==> src/rtl/id_exe_stage_reg.sv <==
// ID/EX pipeline register. Captures decoded ID fields for EX, inserts load-use
// bubbles, squashes on branch flush, holds on EX stall, and keeps saturating
// counters of bubbles and flushes.
module id_exe_stage_reg #(
  parameter int unsigned XLEN           = 32,
  parameter int unsigned REG_ADDR_WIDTH = 5,
  parameter int unsigned ALU_OP_W       = 4,
  parameter int unsigned CNT_W          = 32
) (
  input  logic                      clk,
  input  logic                      rst_n,
  input  logic                      id_valid,
  input  logic [XLEN-1:0]           id_pc,
  input  logic [XLEN-1:0]           id_rs1_data,
  input  logic [XLEN-1:0]           id_rs2_data,
  input  logic [XLEN-1:0]           id_imm,
  input  logic [REG_ADDR_WIDTH-1:0] id_rs1,
  input  logic [REG_ADDR_WIDTH-1:0] id_rs2,
  input  logic [REG_ADDR_WIDTH-1:0] id_rd,
  input  logic                      id_reg_wen,
  input  logic                      id_mem_ren,
  input  logic                      id_mem_wen,
  input  logic [ALU_OP_W-1:0]       id_alu_op,
  input  logic [1:0]                id_wb_sel,
  input  logic                      hazard_clear_ctr,
  input  logic                      flush,
  input  logic                      exe_stall,
  output logic                      ex_valid,
  output logic [XLEN-1:0]           ex_pc,
  output logic [XLEN-1:0]           ex_rs1_data,
  output logic [XLEN-1:0]           ex_rs2_data,
  output logic [XLEN-1:0]           ex_imm,
  output logic [REG_ADDR_WIDTH-1:0] ex_rs1,
  output logic [REG_ADDR_WIDTH-1:0] ex_rs2,
  output logic [ALU_OP_W-1:0]       ex_alu_op,
  output logic [1:0]                ex_wb_sel,
  output logic                      ex_reg_wen,
  output logic                      ex_mem_wen,
  output logic                      id_exe_reg_mem_ren,
  output logic [REG_ADDR_WIDTH-1:0] id_exe_reg_waddr,
  output logic [CNT_W-1:0]          bubble_cnt,
  output logic [CNT_W-1:0]          flush_cnt
);

  logic                      valid_q, valid_d;
  logic [XLEN-1:0]           pc_q, pc_d, rs1_data_q, rs1_data_d;
  logic [XLEN-1:0]           rs2_data_q, rs2_data_d, imm_q, imm_d;
  logic [REG_ADDR_WIDTH-1:0] rs1_q, rs1_d, rs2_q, rs2_d, waddr_q, waddr_d;
  logic [ALU_OP_W-1:0]       alu_op_q, alu_op_d;
  logic [1:0]                wb_sel_q, wb_sel_d;
  logic                      reg_wen_q, reg_wen_d, mem_ren_q, mem_ren_d;
  logic                      mem_wen_q, mem_wen_d;
  logic [CNT_W-1:0]          bubble_cnt_q, bubble_cnt_d, flush_cnt_q, flush_cnt_d;
  logic                      do_squash, do_bubble, do_load;

  // Decode the single action for this edge: stall > flush > hazard > load.
  always_comb begin
    do_squash = !exe_stall && flush;
    do_bubble = !exe_stall && !flush && hazard_clear_ctr;
    do_load   = !exe_stall && !flush && !hazard_clear_ctr;
  end

  // Next-state for the pipeline fields; bubbles zero everything so the hazard
  // detector sees waddr=0 / mem_ren=0 and cannot re-trigger.
  always_comb begin
    valid_d    = valid_q;
    pc_d       = pc_q;
    rs1_data_d = rs1_data_q;
    rs2_data_d = rs2_data_q;
    imm_d      = imm_q;
    rs1_d      = rs1_q;
    rs2_d      = rs2_q;
    waddr_d    = waddr_q;
    alu_op_d   = alu_op_q;
    wb_sel_d   = wb_sel_q;
    reg_wen_d  = reg_wen_q;
    mem_ren_d  = mem_ren_q;
    mem_wen_d  = mem_wen_q;
    if (do_squash || do_bubble) begin
      valid_d    = 1'b0;
      pc_d       = '0;
      rs1_data_d = '0;
      rs2_data_d = '0;
      imm_d      = '0;
      rs1_d      = '0;
      rs2_d      = '0;
      waddr_d    = '0;
      alu_op_d   = '0;
      wb_sel_d   = '0;
      reg_wen_d  = 1'b0;
      mem_ren_d  = 1'b0;
      mem_wen_d  = 1'b0;
    end else if (do_load) begin
      valid_d    = id_valid;
      pc_d       = id_pc;
      rs1_data_d = id_rs1_data;
      rs2_data_d = id_rs2_data;
      imm_d      = id_imm;
      rs1_d      = id_rs1;
      rs2_d      = id_rs2;
      waddr_d    = id_rd;
      alu_op_d   = id_alu_op;
      wb_sel_d   = id_wb_sel;
      // An invalid slot must never write architectural state.
      reg_wen_d  = id_valid && id_reg_wen;
      mem_ren_d  = id_valid && id_mem_ren;
      mem_wen_d  = id_valid && id_mem_wen;
    end
  end

  // Saturating event counters.
  always_comb begin
    bubble_cnt_d = bubble_cnt_q;
    flush_cnt_d  = flush_cnt_q;
    if (do_bubble && (bubble_cnt_q != '1)) bubble_cnt_d = bubble_cnt_q + CNT_W'(1);
    if (do_squash && (flush_cnt_q != '1))  flush_cnt_d  = flush_cnt_q + CNT_W'(1);
  end

  // State registers with asynchronous clear.
  always_ff @(posedge clk or negedge rst_n) begin
    if (!rst_n) begin
      valid_q      <= 1'b0;
      pc_q         <= '0;
      rs1_data_q   <= '0;
      rs2_data_q   <= '0;
      imm_q        <= '0;
      rs1_q        <= '0;
      rs2_q        <= '0;
      waddr_q      <= '0;
      alu_op_q     <= '0;
      wb_sel_q     <= '0;
      reg_wen_q    <= 1'b0;
      mem_ren_q    <= 1'b0;
      mem_wen_q    <= 1'b0;
      bubble_cnt_q <= '0;
      flush_cnt_q  <= '0;
    end else begin
      valid_q      <= valid_d;
      pc_q         <= pc_d;
      rs1_data_q   <= rs1_data_d;
      rs2_data_q   <= rs2_data_d;
      imm_q        <= imm_d;
      rs1_q        <= rs1_d;
      rs2_q        <= rs2_d;
      waddr_q      <= waddr_d;
      alu_op_q     <= alu_op_d;
      wb_sel_q     <= wb_sel_d;
      reg_wen_q    <= reg_wen_d;
      mem_ren_q    <= mem_ren_d;
      mem_wen_q    <= mem_wen_d;
      bubble_cnt_q <= bubble_cnt_d;
      flush_cnt_q  <= flush_cnt_d;
    end
  end

  assign ex_valid           = valid_q;
  assign ex_pc              = pc_q;
  assign ex_rs1_data        = rs1_data_q;
  assign ex_rs2_data        = rs2_data_q;
  assign ex_imm             = imm_q;
  assign ex_rs1             = rs1_q;
  assign ex_rs2             = rs2_q;
  assign ex_alu_op          = alu_op_q;
  assign ex_wb_sel          = wb_sel_q;
  assign ex_reg_wen         = reg_wen_q;
  assign ex_mem_wen         = mem_wen_q;
  assign id_exe_reg_mem_ren = mem_ren_q;
  assign id_exe_reg_waddr   = waddr_q;
  assign bubble_cnt         = bubble_cnt_q;
  assign flush_cnt          = flush_cnt_q;

endmodule

==> config.mk <==
export PLATFORM = ihp-sg13g2
export DESIGN_NAME = id_exe_stage_reg
export DESIGN_NICKNAME = d
export VERILOG_FILES = /design/src/rtl/id_exe_stage_reg.sv
export SDC_FILE = /design/constraint.sdc
export NUM_CORES = 1
export LEC_CHECK = 0
export BUFFER_PORTS_ARGS = -buffer_cell sg13g2_buf_2
export CAP_MARGIN = 5
export CORE_MARGIN = 24
export CORE_UTILIZATION = 25
export CTS_BUF_LIST = sg13g2_buf_4 sg13g2_buf_8 sg13g2_buf_16
export CTS_CLUSTER_DIAMETER = 40
export DETAILED_ROUTE_END_ITERATION = 16
export PLACE_DENSITY_LB_ADDON = 0.3
export SYNTH_ARGS = -nofsm -noshare
export SYNTH_HDL_FRONTEND = slang
export SYNTH_SLANG_ARGS = --single-unit
==> constraint.sdc <==
create_clock -name clk -period 1.5 [get_ports clk]
set_input_delay 0.225 -clock clk [delete_from_list [all_inputs] [get_ports clk]]
set_output_delay 0.225 -clock clk [all_outputs]
set_load 0.05 [all_outputs]
-- Word level (Yosys, flattened, before mapping)
Index checks and enable logic that the tools add are counted.
Widths: inputs -> output; s select.
- bits in registers: 217
- input port bits: 158
- output and inout bits: 217
- add/subtract/negate cells: 2
- equality and inequality tests: 2
- mux-type cells: 26
- reduce and logical (&&, ||, !) cells: 14
- operators by type and width (operator ; number):
    $mux 32 ; 8
    $add 32x1->32 const B ; 2
    $ne 32x32->1 const B ; 2
    $mux 5 ; 6
    $logic_and 1x1->1 ; 9
    $mux 1 ; 8
    $mux 4 ; 2
    $mux 2 ; 2
    $logic_not 1->1 ; 3
    $reduce_bool 2->1 ; 1
    $logic_or 1x1->1 ; 1

-- Longest topological paths before layout
Gate-level depths: netlist (run 1).
- depth after elaboration: 5
- gate-level depth with buffers: 8

-- Worst setup path after synthesis (run 1)
Ideal clock, no wire load.
- path kind: reg2reg
- start: register flush_cnt_q[2] (netlist: flush_cnt[2])
- end: register flush_cnt_q[30] (netlist: flush_cnt[30])
- library setup time: 0.122 ns
- arrival: 1.355 ns
- data required time: 1.378 ns
- path slack: 0.023 ns
- stages on the path, launching flop included: 6
- path buffers: 0
- cells stage by stage: dfrbpq_1 -> nand4_1 -> or4_1 -> nor4_2 -> and3_1 -> mux2_1
- cells in the longest elaborated chain, start to end: 2
- ends and longest elaborated chain (what ; line ; text):
    from (decl) ; 53 ; logic [CNT_W-1:0] bubble_cnt_q, bubble_cnt_d, flush_cnt_q, flush_cnt_d;
    from (signal assigned) ; 152 ; flush_cnt_q <= flush_cnt_d;
    branches (longest 2 deep; another with $add 32x1->32) ; n/a ;
Parallel ways; which one is timed is not known.
A chain may end at the register's enable or synchronous reset.

-- Worst setup path in the final report (run 1)
- start: register flush_cnt_q[3] (netlist: flush_cnt[3])
- end: register flush_cnt_q[29] (netlist: flush_cnt[29])
Same word-level chain as after synthesis.

==> flow_summary.yaml, run 1 <==
die:
  initial_core_util: 0.254
  tapCellCount: 0
  die_w_microns: 301
  core-area_sq_um: 63000
  die_area_sq_um: 90500
  ios: 375
  die_h_microns: 301
  rows: 66
logic_synthesis:
  synth_top_area_share: 0.665
  syn_avg_cell_area_sq_um: 19.9
  synth_comb_area_leader: "compound AO/OA/AOI/OAI gates"
  syn_nets: 960
  ys_seq_area_frac: 0.665
  synthTopCellsByArea: "dfrbpq_1, a22oi_1, inv_1, xnor2_1, buf_1"
  netlist_instances: 802
  synth-compound-area-share: 0.111
  synth_xor_area_frac: 0.0400
  yosysUniqueCellTypes: 30
  synth_area_leader_cell: "dfrbpq_1"
  yosys_register_bits: 217
  synth_area_sq_um: 16000
  synthMuxAreaShare: 0.0102
  ys_warn_count: 1
  yosys.area_share.simple: 0.0935
route:
  metal2_length_mm: 21.6
  drc_errors: 0
  wl_metal3_mm: 22.8
  avgRoutedWirePerCell_microns: 32.8
  drt-initial-drc-count: 307
  viasPerCell: 5.56
  routed-wl-metal4_microns: 351
  drtPass1Iterations: 4
  num_vias: 7573
  routed_wl_mm: 44.7
  ant_nets: 0
worst_setup_path:
  cpPeakStageDelay_ns: 0.30
  cp_top_family: "simple AND/OR/NAND/NOR gates"
  critPathMaxFanout: 4
  endpoint_kind: "flip-flop"
  regToRegSetupSlack_ns: 0.13
  reg2reg_to: "flush_cnt[29]$_DFFE_PN0P_"
  cp_data_arrival_time_ns: 1.58
  path_cells: "nand4_1, or4_1, nor4_2, buf_1, nand4_1, nor2b_1"
  r2r_cells: 6
  cp.depth: 6
  cp-start-kind: "flip-flop"
  slowest_stage: "or4_1"
  crit_top_cell: "nand4_1"
  crit_required_ns: 1.71
  path_buf_inv: 1
  path_class: "flip-flop to flip-flop"
  rr_startpoint: "flush_cnt[3]$_DFFE_PN0P_"
flow_run:
  maxCapViolations: 0
placed_design:
  post_dp_cell_area_sq_um: 20200
  hpwl_mm: 36.9
  place_ws_ns: 0.0699
  portBuffers: 374
  gp_congestion: 0.603
clocking:
  clockRootBuffer: "buf_8"
  cts_tree: "built"
  clk_path_buf_depth: 3
  numClockSinks: 217
  cts_max_level: 3
  clkTransAtPathRegs_ns: 0.02
  clk_latency_ns: 0.33
  tritoncts.num_buffers: 58
power:
  internal_power_mw: 15.5
  ir_drop_uv: 18500
  switchingPower_mw: 3.66
  seq_power_share: 0.439
  cellLeakagePower_nw: 2650
  comb_power_share: 0.083
  power.density_nw_per_um2: 814
  power_frac_clock: 0.478
  switching_share: 0.191
sta:
  tns_ns: 0
  fin_crit_ns: 1.37
  setup_ws_ns: 0.129
  relSlewSlack: 0.894
  slew_viol_final: 0
  worst_slew_pin_slew_ns: 0.267
  finClkSkew_ns: 0.00552
  period_share: 0.914
  fanout_violations: 0
  setup_viol: 0
  clock.fmax_mhz: 729
  rsz0062_at_grt: "true"
  hold_viol: 0
layout:
  multiInputGateArea_sq_um: 4080
  regArea_sq_um: 10600
  syn_to_final_growth_pct: 47.0
  fillers: 3942
  design_area_sq_um: 23500
  final_nets: 1483
  diodes: 0
  layout-drive-gt1-share: 0.366
grt:
  grt.total_usage: 0.0622
  grt_start_max_net_pins: 9
  grt_pass1_vias: 8248
  antenna_found_initial: 0
  grt-ovfl-total: 0
  grt_pass1_wl_mm: 63.2
run_status:
  status: "finished clean"
hold_path:
  min_from: "id_imm[29]"
  hold_path.class: "input pin to flip-flop"
  whs_path_depth: 3
  whs_endpoint: "ex_imm[29]$_DFFE_PN0P_"
[Yosys cell counts, drive strengths merged]
cell type and n:
xor2 11, nor2b 6, o21ai 1, xnor2 33, a21oi 9, a22oi 152
and2 15, nand4 24, and4 5, and3 7, nand2b 6, nand3 23
mux2 9, dfrbpq 217, or2 3, a21o 3, nand3b 1, nand2 23
nor4 7, inv 164, buf 48, nor2 18, nor3 12, or4 5
[worst max path at each step]
stage	end	from	slack [ns]
6_report	flush_cnt[29]$_DFFE_PN0P_	flush_cnt[3]$_DFFE_PN0P_	0.13
5_1_grt	flush_cnt[29]$_DFFE_PN0P_	flush_cnt[3]$_DFFE_PN0P_	-0.02
4_1_cts	flush_cnt[29]$_DFFE_PN0P_	flush_cnt[8]$_DFFE_PN0P_	0.07
3_5_place_dp	ex_imm[15]$_DFFE_PN0P_	exe_stall	0.07
3_3_place_gp	id_exe_reg_waddr[0]$_DFFE_PN0P_	exe_stall	0.09
2_1_floorplan	flush_cnt[30]$_DFFE_PN0P_	flush_cnt[2]$_DFFE_PN0P_	0.02
[sequential cells by signal, indices dropped and copies added (netlist names), 2 cells and up]
signal / count
bubble_cnt: 32
ex_imm: 32
ex_pc: 32
ex_rs1_data: 32
ex_rs2_data: 32
flush_cnt: 32
ex_rs1: 5
ex_rs2: 5
id_exe_reg_waddr: 5
ex_alu_op: 4
ex_wb_sel: 2
[final cells by class]
| cell class | count | share of cell area |
|---|---|---|
| Clock buffer | 80 | 0.134 |
| Clock inverter | 18 | 0.00579 |
| Inverter | 164 | 0.0380 |
| Multi-Input combinational cell | 373 | 0.174 |
| Sequential cell | 217 | 0.453 |
| Timing Repair Buffer | 511 | 0.196 |
[power by group through the flow]
stage / clock, mW / combinational [mW] / sequential, mW
after floorplan: 0 / 0.261 / 9.05
after global placement: 0 / 1.61 / 8.46
after detailed placement: 0 / 1.60 / 8.46
after CTS: 9.21 / 1.61 / 8.41
after global routing: 9.48 / 1.69 / 8.44
final: 9.14 / 1.59 / 8.41
[kinds of logic after synthesis]
family / Yosys count
buffers and inverters: 212
flip-flops: 217
multiplexers: 9
XOR/XNOR: 44
AND/OR/NAND/NOR: 155
AO/OA/AOI/OAI: 165
[worst register-to-register path, stage by stage (launching register included)]
cell and delay, ns:
dfrbpq_1 0.18, nand4_1 0.19, or4_1 0.30, nor4_2 0.20
buf_1 0.15, nand4_1 0.13, nor2b_1 0.10
[stage by stage]
step	hold slack [ns]	util	power [mW]	instances
2_1_floorplan	0.322	-	9.31	802
3_3_place_gp	0.282	0.320	10.1	1262
3_5_place_dp	0.287	0.320	10.1	1262
4_1_cts	0.0317	0.372	19.2	1360
5_1_grt	0.0276	0.373	19.6	1363
6_report	0.0688	0.373	19.1	1363
[timing repair]
action / CTS / global route
setup buffers: 0 / 3
hold endpoints to repair: 0 / 0
setup endpoints to repair: 0 / 8
gates resized for setup: 0 / 0
hold buffers: 0 / 0
[metal layers]
metal,GRT usage,vias to the layer above,part of all wire
Metal1,-,4000,-
Metal2,0.137,3521,0.48
Metal3,0.114,50,0.51
Metal4,0,2,0.0078
Metal5,0,-,0.000067
[cell usage in the layout, fill, tap and decap left out, types with 5 or more instances in the layout]
master / n
buf_8: 29
nand2_1: 23
inv_4: 5
nor4_1: 6
inv_2: 6
nand3_1: 23
nor2b_1: 6
and3_1: 7
and4_1: 5
dfrbpq_1: 217
inv_1: 171
and2_1: 15
or4_1: 5
buf_16: 59
a21oi_1: 9
xnor2_1: 33
nor3_1: 11
a22oi_1: 152
mux2_1: 9
xor2_1: 11
nand2b_1: 6
nor2_1: 17
buf_2: 394
buf_1: 106
nand4_1: 24
No activity file was read; power rests on OpenSTA's default activity.
==> inputs of run 2 (changes only) <==
RECOVER_POWER = 25   (was unset)
==> run 2 against run 1 <==
Clock skew is essentially flat. Clock power is essentially flat. Clock-buffer cell count is the same. First-iteration DRC count shrank 3.9%. Register-to-register slack is essentially flat. Global-route usage is the same. Design area shrank 0.66%.
==> flow_summary.yaml, run 2 (synthesis gave the netlist of run 1 again) <==
worst_setup_path:
  path_cells: "nand4_1, or4_1, nor4_2, buf_1, nand4_1, nor2b_1"
  slowest_stage: "or4_1"
  rr_startpoint: "flush_cnt[3]$_DFFE_PN0P_"
  cpPeakStageDelay_ns: 0.30
  regToRegSetupSlack_ns: 0.13
  path_class: "flip-flop to flip-flop"
  r2r_cells: 6
  reg2reg_to: "flush_cnt[29]$_DFFE_PN0P_"
  crit_top_cell: "nand4_1"
  endpoint_kind: "flip-flop"
  cp_data_arrival_time_ns: 1.58
  cp-start-kind: "flip-flop"
  crit_required_ns: 1.71
  critPathMaxFanout: 4
route:
  avgRoutedWirePerCell_microns: 32.8
  drtPass1Iterations: 4
  ant_nets: 0
  num_vias: 7584
  drt-initial-drc-count: 295
  viasPerCell: 5.56
  routed_wl_mm: 44.7
  drc_errors: 0
clocking:
  cts_tree: "built"
  ctsHoldBuffers: 0
  clk_latency_ns: 0.33
  ctsResizeCount: 0
  clkTransAtPathRegs_ns: 0.02
  numClockSinks: 217
  clk_path_buf_depth: 3
  post-cts-setup-buffers: 0
  cts_max_level: 3
  clockRootBuffer: "buf_8"
  tritoncts.num_buffers: 58
sta:
  worst_slew_pin_slew_ns: 0.277
  fin_crit_ns: 1.37
  period_share: 0.916
  rsz0062_at_grt: "true"
  hold_viol: 0
  fin_worst_hold_slack_ns: 0.0688
  tns_ns: 0
  clock.fmax_mhz: 728
  finClkSkew_ns: 0.00596
  relSlewSlack: 0.889
  slew_viol_final: 0
  setup_viol: 0
  fanout_violations: 0
grt:
  grt_pass1_vias: 8248
  antenna_found_initial: 0
  grt_pass1_wl_mm: 63.2
  grt.total_usage: 0.0622
  grt_start_max_net_pins: 9
  grt-ovfl-total: 0
power:
  switchingPower_mw: 3.66
  switching_share: 0.192
  internal_power_mw: 15.4
  cellLeakagePower_nw: 2650
  ir_drop_uv: 18500
  seq_power_share: 0.440
  power.density_nw_per_um2: 819
  comb_power_share: 0.082
  power_frac_clock: 0.478
layout:
  layout-drive-gt1-share: 0.352
  syn_to_final_growth_pct: 46.0
  final_nets: 1483
  design_area_sq_um: 23300
  most-common-layout-cells: "buf_2, dfrbpq_1, inv_1"
  diodes: 0
  final_common_cell: "buf_2"
  final_cells: 1363
  final_util: 0.370
placed_design:
  portBuffers: 374
  post_dp_cell_area_sq_um: 20200
  hpwl_mm: 36.9
  dp.cells: 1262
  gp_congestion: 0.603
run_status:
  status: "finished clean"
die:
  tapCellCount: 0
  core-area_sq_um: 63000
  initial_core_util: 0.254
  die_h_microns: 301
  rows: 66
  die_w_microns: 301
  ios: 375
  die_area_sq_um: 90500
hold_path:
  whs_endpoint: "ex_imm[29]$_DFFE_PN0P_"
  min_from: "id_imm[29]"
  whs_path_depth: 3
  hold_path.class: "input pin to flip-flop"
flow_run:
  maxCapViolations: 0
run 2: final cells by class:
type                    count  area [sq um]
fillers                  3965         39700
inverters                 164           893
clock buffers              80          3150
repair buffers            511          4440
clock inverters            18           136
multi-input cells         373          4080
flip-flops and latches    217         10600
run 2: power groups by stage:
stage               Combinational [mW]  Clock (mW)  Sequential, mW
finish                            1.57        9.14            8.41
detailed placement                1.60           0            8.46
global route                      1.67        9.48            8.43
CTS                               1.61        9.21            8.41
floorplan                        0.261           0            9.05
global placement                  1.61           0            8.46
run 2: worst max-delay path by stage:
stage                              from                               to  cells after the start  slack (ns)
2_1_floorplan  flush_cnt[2]$_DFFE_PN0P_        flush_cnt[30]$_DFFE_PN0P_                      5        0.02
3_3_place_gp                  exe_stall  id_exe_reg_waddr[0]$_DFFE_PN0P_                      8        0.09
3_5_place_dp                  exe_stall           ex_imm[15]$_DFFE_PN0P_                      8        0.07
4_1_cts        flush_cnt[8]$_DFFE_PN0P_        flush_cnt[29]$_DFFE_PN0P_                      6        0.07
5_1_grt        flush_cnt[3]$_DFFE_PN0P_        flush_cnt[29]$_DFFE_PN0P_                      6       -0.02
6_report       flush_cnt[3]$_DFFE_PN0P_        flush_cnt[29]$_DFFE_PN0P_                      6        0.13
run 2: per-stage QoR:
stage / setup WS (ns) / power, mW
floorplan: 0.0229 / 9.31
global placement: 0.0886 / 10.1
detailed placement: 0.0699 / 10.1
CTS: 0.0655 / 19.2
global route: -0.0218 / 19.6
finish: 0.126 / 19.1
run 2: metal layers:
layer | wire length [microns] | global-route usage | part of all wire | vias up
Metal5 | 2 | 0 | 0.000045 | -
Metal4 | 393 | 0 | 0.0088 | 2
Metal3 | 22800 | 0.114 | 0.51 | 56
Metal2 | 21500 | 0.137 | 0.48 | 3527
Metal1 | - | - | - | 3999
run 2: worst max-delay path, delay by kind of cell (launching register included):
family,cells,cell delay (ns)
buffers and inverters,1,0.15
DFF,1,0.18
and+or+nand+nor,5,0.92
==> inputs of run 3 (changes only) <==
clock period = 1.6 ns   (was 1.5 ns; I/O delays follow)
==> run 3 against run 2 <==
Utilization shrank 0.22 points. Sequential power shrank 5.8%. Die area is the same. Register-to-register slack gained 0.02 ns. First-iteration DRC count grew 4.4%. Worst setup slack gained 0.016 ns. Critical path depth is the same. Cell count shrank 1.2%. Hold slack gained 0.019 ns. Total power shrank 6.2%. Sequential share of layout area grew 0.27 points. Highest routed layer is now Metal4.
==> flow_summary.yaml, run 3 (synthesis gave the netlist of run 1 again) <==
layout:
  syn_to_final_growth_pct: 45.1
  most-common-layout-cells: "buf_2, dfrbpq_1, inv_1"
  layout-drive-gt1-share: 0.358
  final_common_cell: "buf_2"
  final_nets: 1462
  diodes: 0
sta:
  relSlewSlack: 0.876
  finClkSkew_ns: 0.00923
  period_share: 0.911
  setup_ws_ns: 0.142
  fanout_violations: 0
  fin_crit_ns: 1.46
  rsz0062_at_grt: "false"
  clock.fmax_mhz: 686
  slew_viol_final: 0
  hold_viol: 0
  tns_ns: 0
  worst_slew_pin_slew_ns: 0.310
  setup_viol: 0
grt:
  grt_pass1_vias: 8078
  grt_start_max_net_pins: 9
  grt.total_usage: 0.0623
  antenna_found_initial: 0
  grt_pass1_wl_mm: 63.4
  grt-ovfl-total: 0
placed_design:
  place_ws_ns: 0.0498
  portBuffers: 374
  gp_congestion: 0.597
  hpwl_mm: 37.1
clocking:
  tritoncts.num_buffers: 59
  cts_tree: "built"
  clk_latency_ns: 0.32
  clk_path_buf_depth: 3
  clockRootBuffer: "buf_8"
  cts_max_level: 3
  numClockSinks: 217
  clkTransAtPathRegs_ns: 0.02
die:
  die_w_microns: 301
  initial_core_util: 0.254
  ios: 375
  die_h_microns: 301
  rows: 66
  tapCellCount: 0
  core-area_sq_um: 63000
  die_area_sq_um: 90500
worst_setup_path:
  path_cells: "nand4_1, or4_1, or4_1, buf_2, nand3_1, xnor2_1"
  endpoint_kind: "flip-flop"
  slowest_stage: "or4_1"
  path_class: "flip-flop to flip-flop"
  cp-start-kind: "flip-flop"
  r2r_cells: 6
  crit_top_cell: "or4_1"
  regToRegSetupSlack_ns: 0.14
  cpPeakStageDelay_ns: 0.30
  critPathMaxFanout: 8
  reg2reg_to: "flush_cnt[6]$_DFFE_PN0P_"
  cp_data_arrival_time_ns: 1.65
  crit_required_ns: 1.79
  rr_startpoint: "flush_cnt[2]$_DFFE_PN0P_"
route:
  drtPass1Iterations: 4
  drc_errors: 0
  drt-initial-drc-count: 308
  num_vias: 7475
  viasPerCell: 5.55
  avgRoutedWirePerCell_microns: 33.1
  ant_nets: 0
  routed_wl_mm: 44.6
power:
  comb_power_share: 0.078
  power.density_nw_per_um2: 773
  power_frac_clock: 0.480
  cellLeakagePower_nw: 2660
  switching_share: 0.192
  internal_power_mw: 14.5
  switchingPower_mw: 3.44
  ir_drop_uv: 10000
  seq_power_share: 0.442
hold_path:
  hold_path.class: "input pin to flip-flop"
  whs_endpoint: "ex_imm[29]$_DFFE_PN0P_"
  min_from: "id_imm[29]"
  whs_path_depth: 3
run_status:
  status: "finished clean"
flow_run:
  maxCapViolations: 0
==> run 3: cell count changes in the layout (fill, tap and decap cells not counted) <==
cell,previous run,this run
inv_4,5,8
buf_2,383,381
buf_4,1,0
inv_1,171,170
buf_8,24,23
inv_2,6,9
buf_1,125,107
==> run 3: cell type report <==
class,count,area [sq um]
flip-flops and latches,217,10600
inverters,164,893
clock inverters,23,185
fillers,3975,39800
clock buffers,80,3150
repair buffers,489,4260
multi-input cells,373,4080
==> run 3: timing repair <==
action	4_1_cts	5_1_grt
setup buffers	0	2
resized for setup	0	0
endpoints found under the setup margin	0	1
hold buffers	0	0
==> run 3: routing by layer <==
| layer | track usage | up-vias | routed length, microns |
|---|---|---|---|
| Metal3 | 0.114 | 68 | 22700 |
| Metal4 | 0.000617 | 0 | 487 |
| Metal1 | - | 3960 | - |
| Metal2 | 0.136 | 3447 | 21300 |
| Metal5 | 0 | - | 0 |
==> run 3: worst max-delay path by stage <==
| stage | startpoint | end | slack [ns] | cells past startpoint |
|---|---|---|---|---|
| floorplan | flush_cnt[2]$_DFFE_PN0P_ | flush_cnt[30]$_DFFE_PN0P_ | 0.12 | 5 |
| global placement | exe_stall | ex_pc[28]$_DFFE_PN0P_ | 0.12 | 8 |
| detailed placement | exe_stall | ex_rs2_data[18]$_DFFE_PN0P_ | 0.05 | 9 |
| CTS | flush_cnt[7]$_DFFE_PN0P_ | flush_cnt[24]$_DFFE_PN0P_ | 0.13 | 5 |
| global route | flush_cnt[2]$_DFFE_PN0P_ | flush_cnt[6]$_DFFE_PN0P_ | 0.03 | 6 |
| finish | flush_cnt[2]$_DFFE_PN0P_ | flush_cnt[6]$_DFFE_PN0P_ | 0.14 | 6 |
==> run 3: power by group through the flow <==
stage	sequential [mW]	combinational, mW	clock [mW]
2_1_floorplan	8.48	0.245	0
6_report	7.92	1.40	8.61
3_5_place_dp	7.97	1.43	0
5_1_grt	7.95	1.50	8.95
4_1_cts	7.92	1.44	8.70
3_3_place_gp	7.97	1.43	0
==> run 3: critical path: cells and delay by family, from the launching register on <==
kind | cells | cell delay (ns)
xor+xnor | 1 | 0.10
buf+inv | 1 | 0.14
flops | 1 | 0.23
simple gates | 4 | 0.86
==> run 3: stage by stage <==
step / total power, mW / cells / util / cell area [sq um] / hold slack [ns]
finish: 17.9 / 1346 / 0.368 / 23200 / 0.0882
global route: 18.4 / 1346 / 0.368 / 23200 / 0.0411
CTS: 18.1 / 1344 / 0.370 / 23300 / 0.0496
detailed placement: 9.41 / 1241 / 0.317 / 19900 / 0.286
global placement: 9.40 / 1240 / 0.317 / 19900 / 0.283
floorplan: 8.73 / 802 / - / 16000 / 0.337
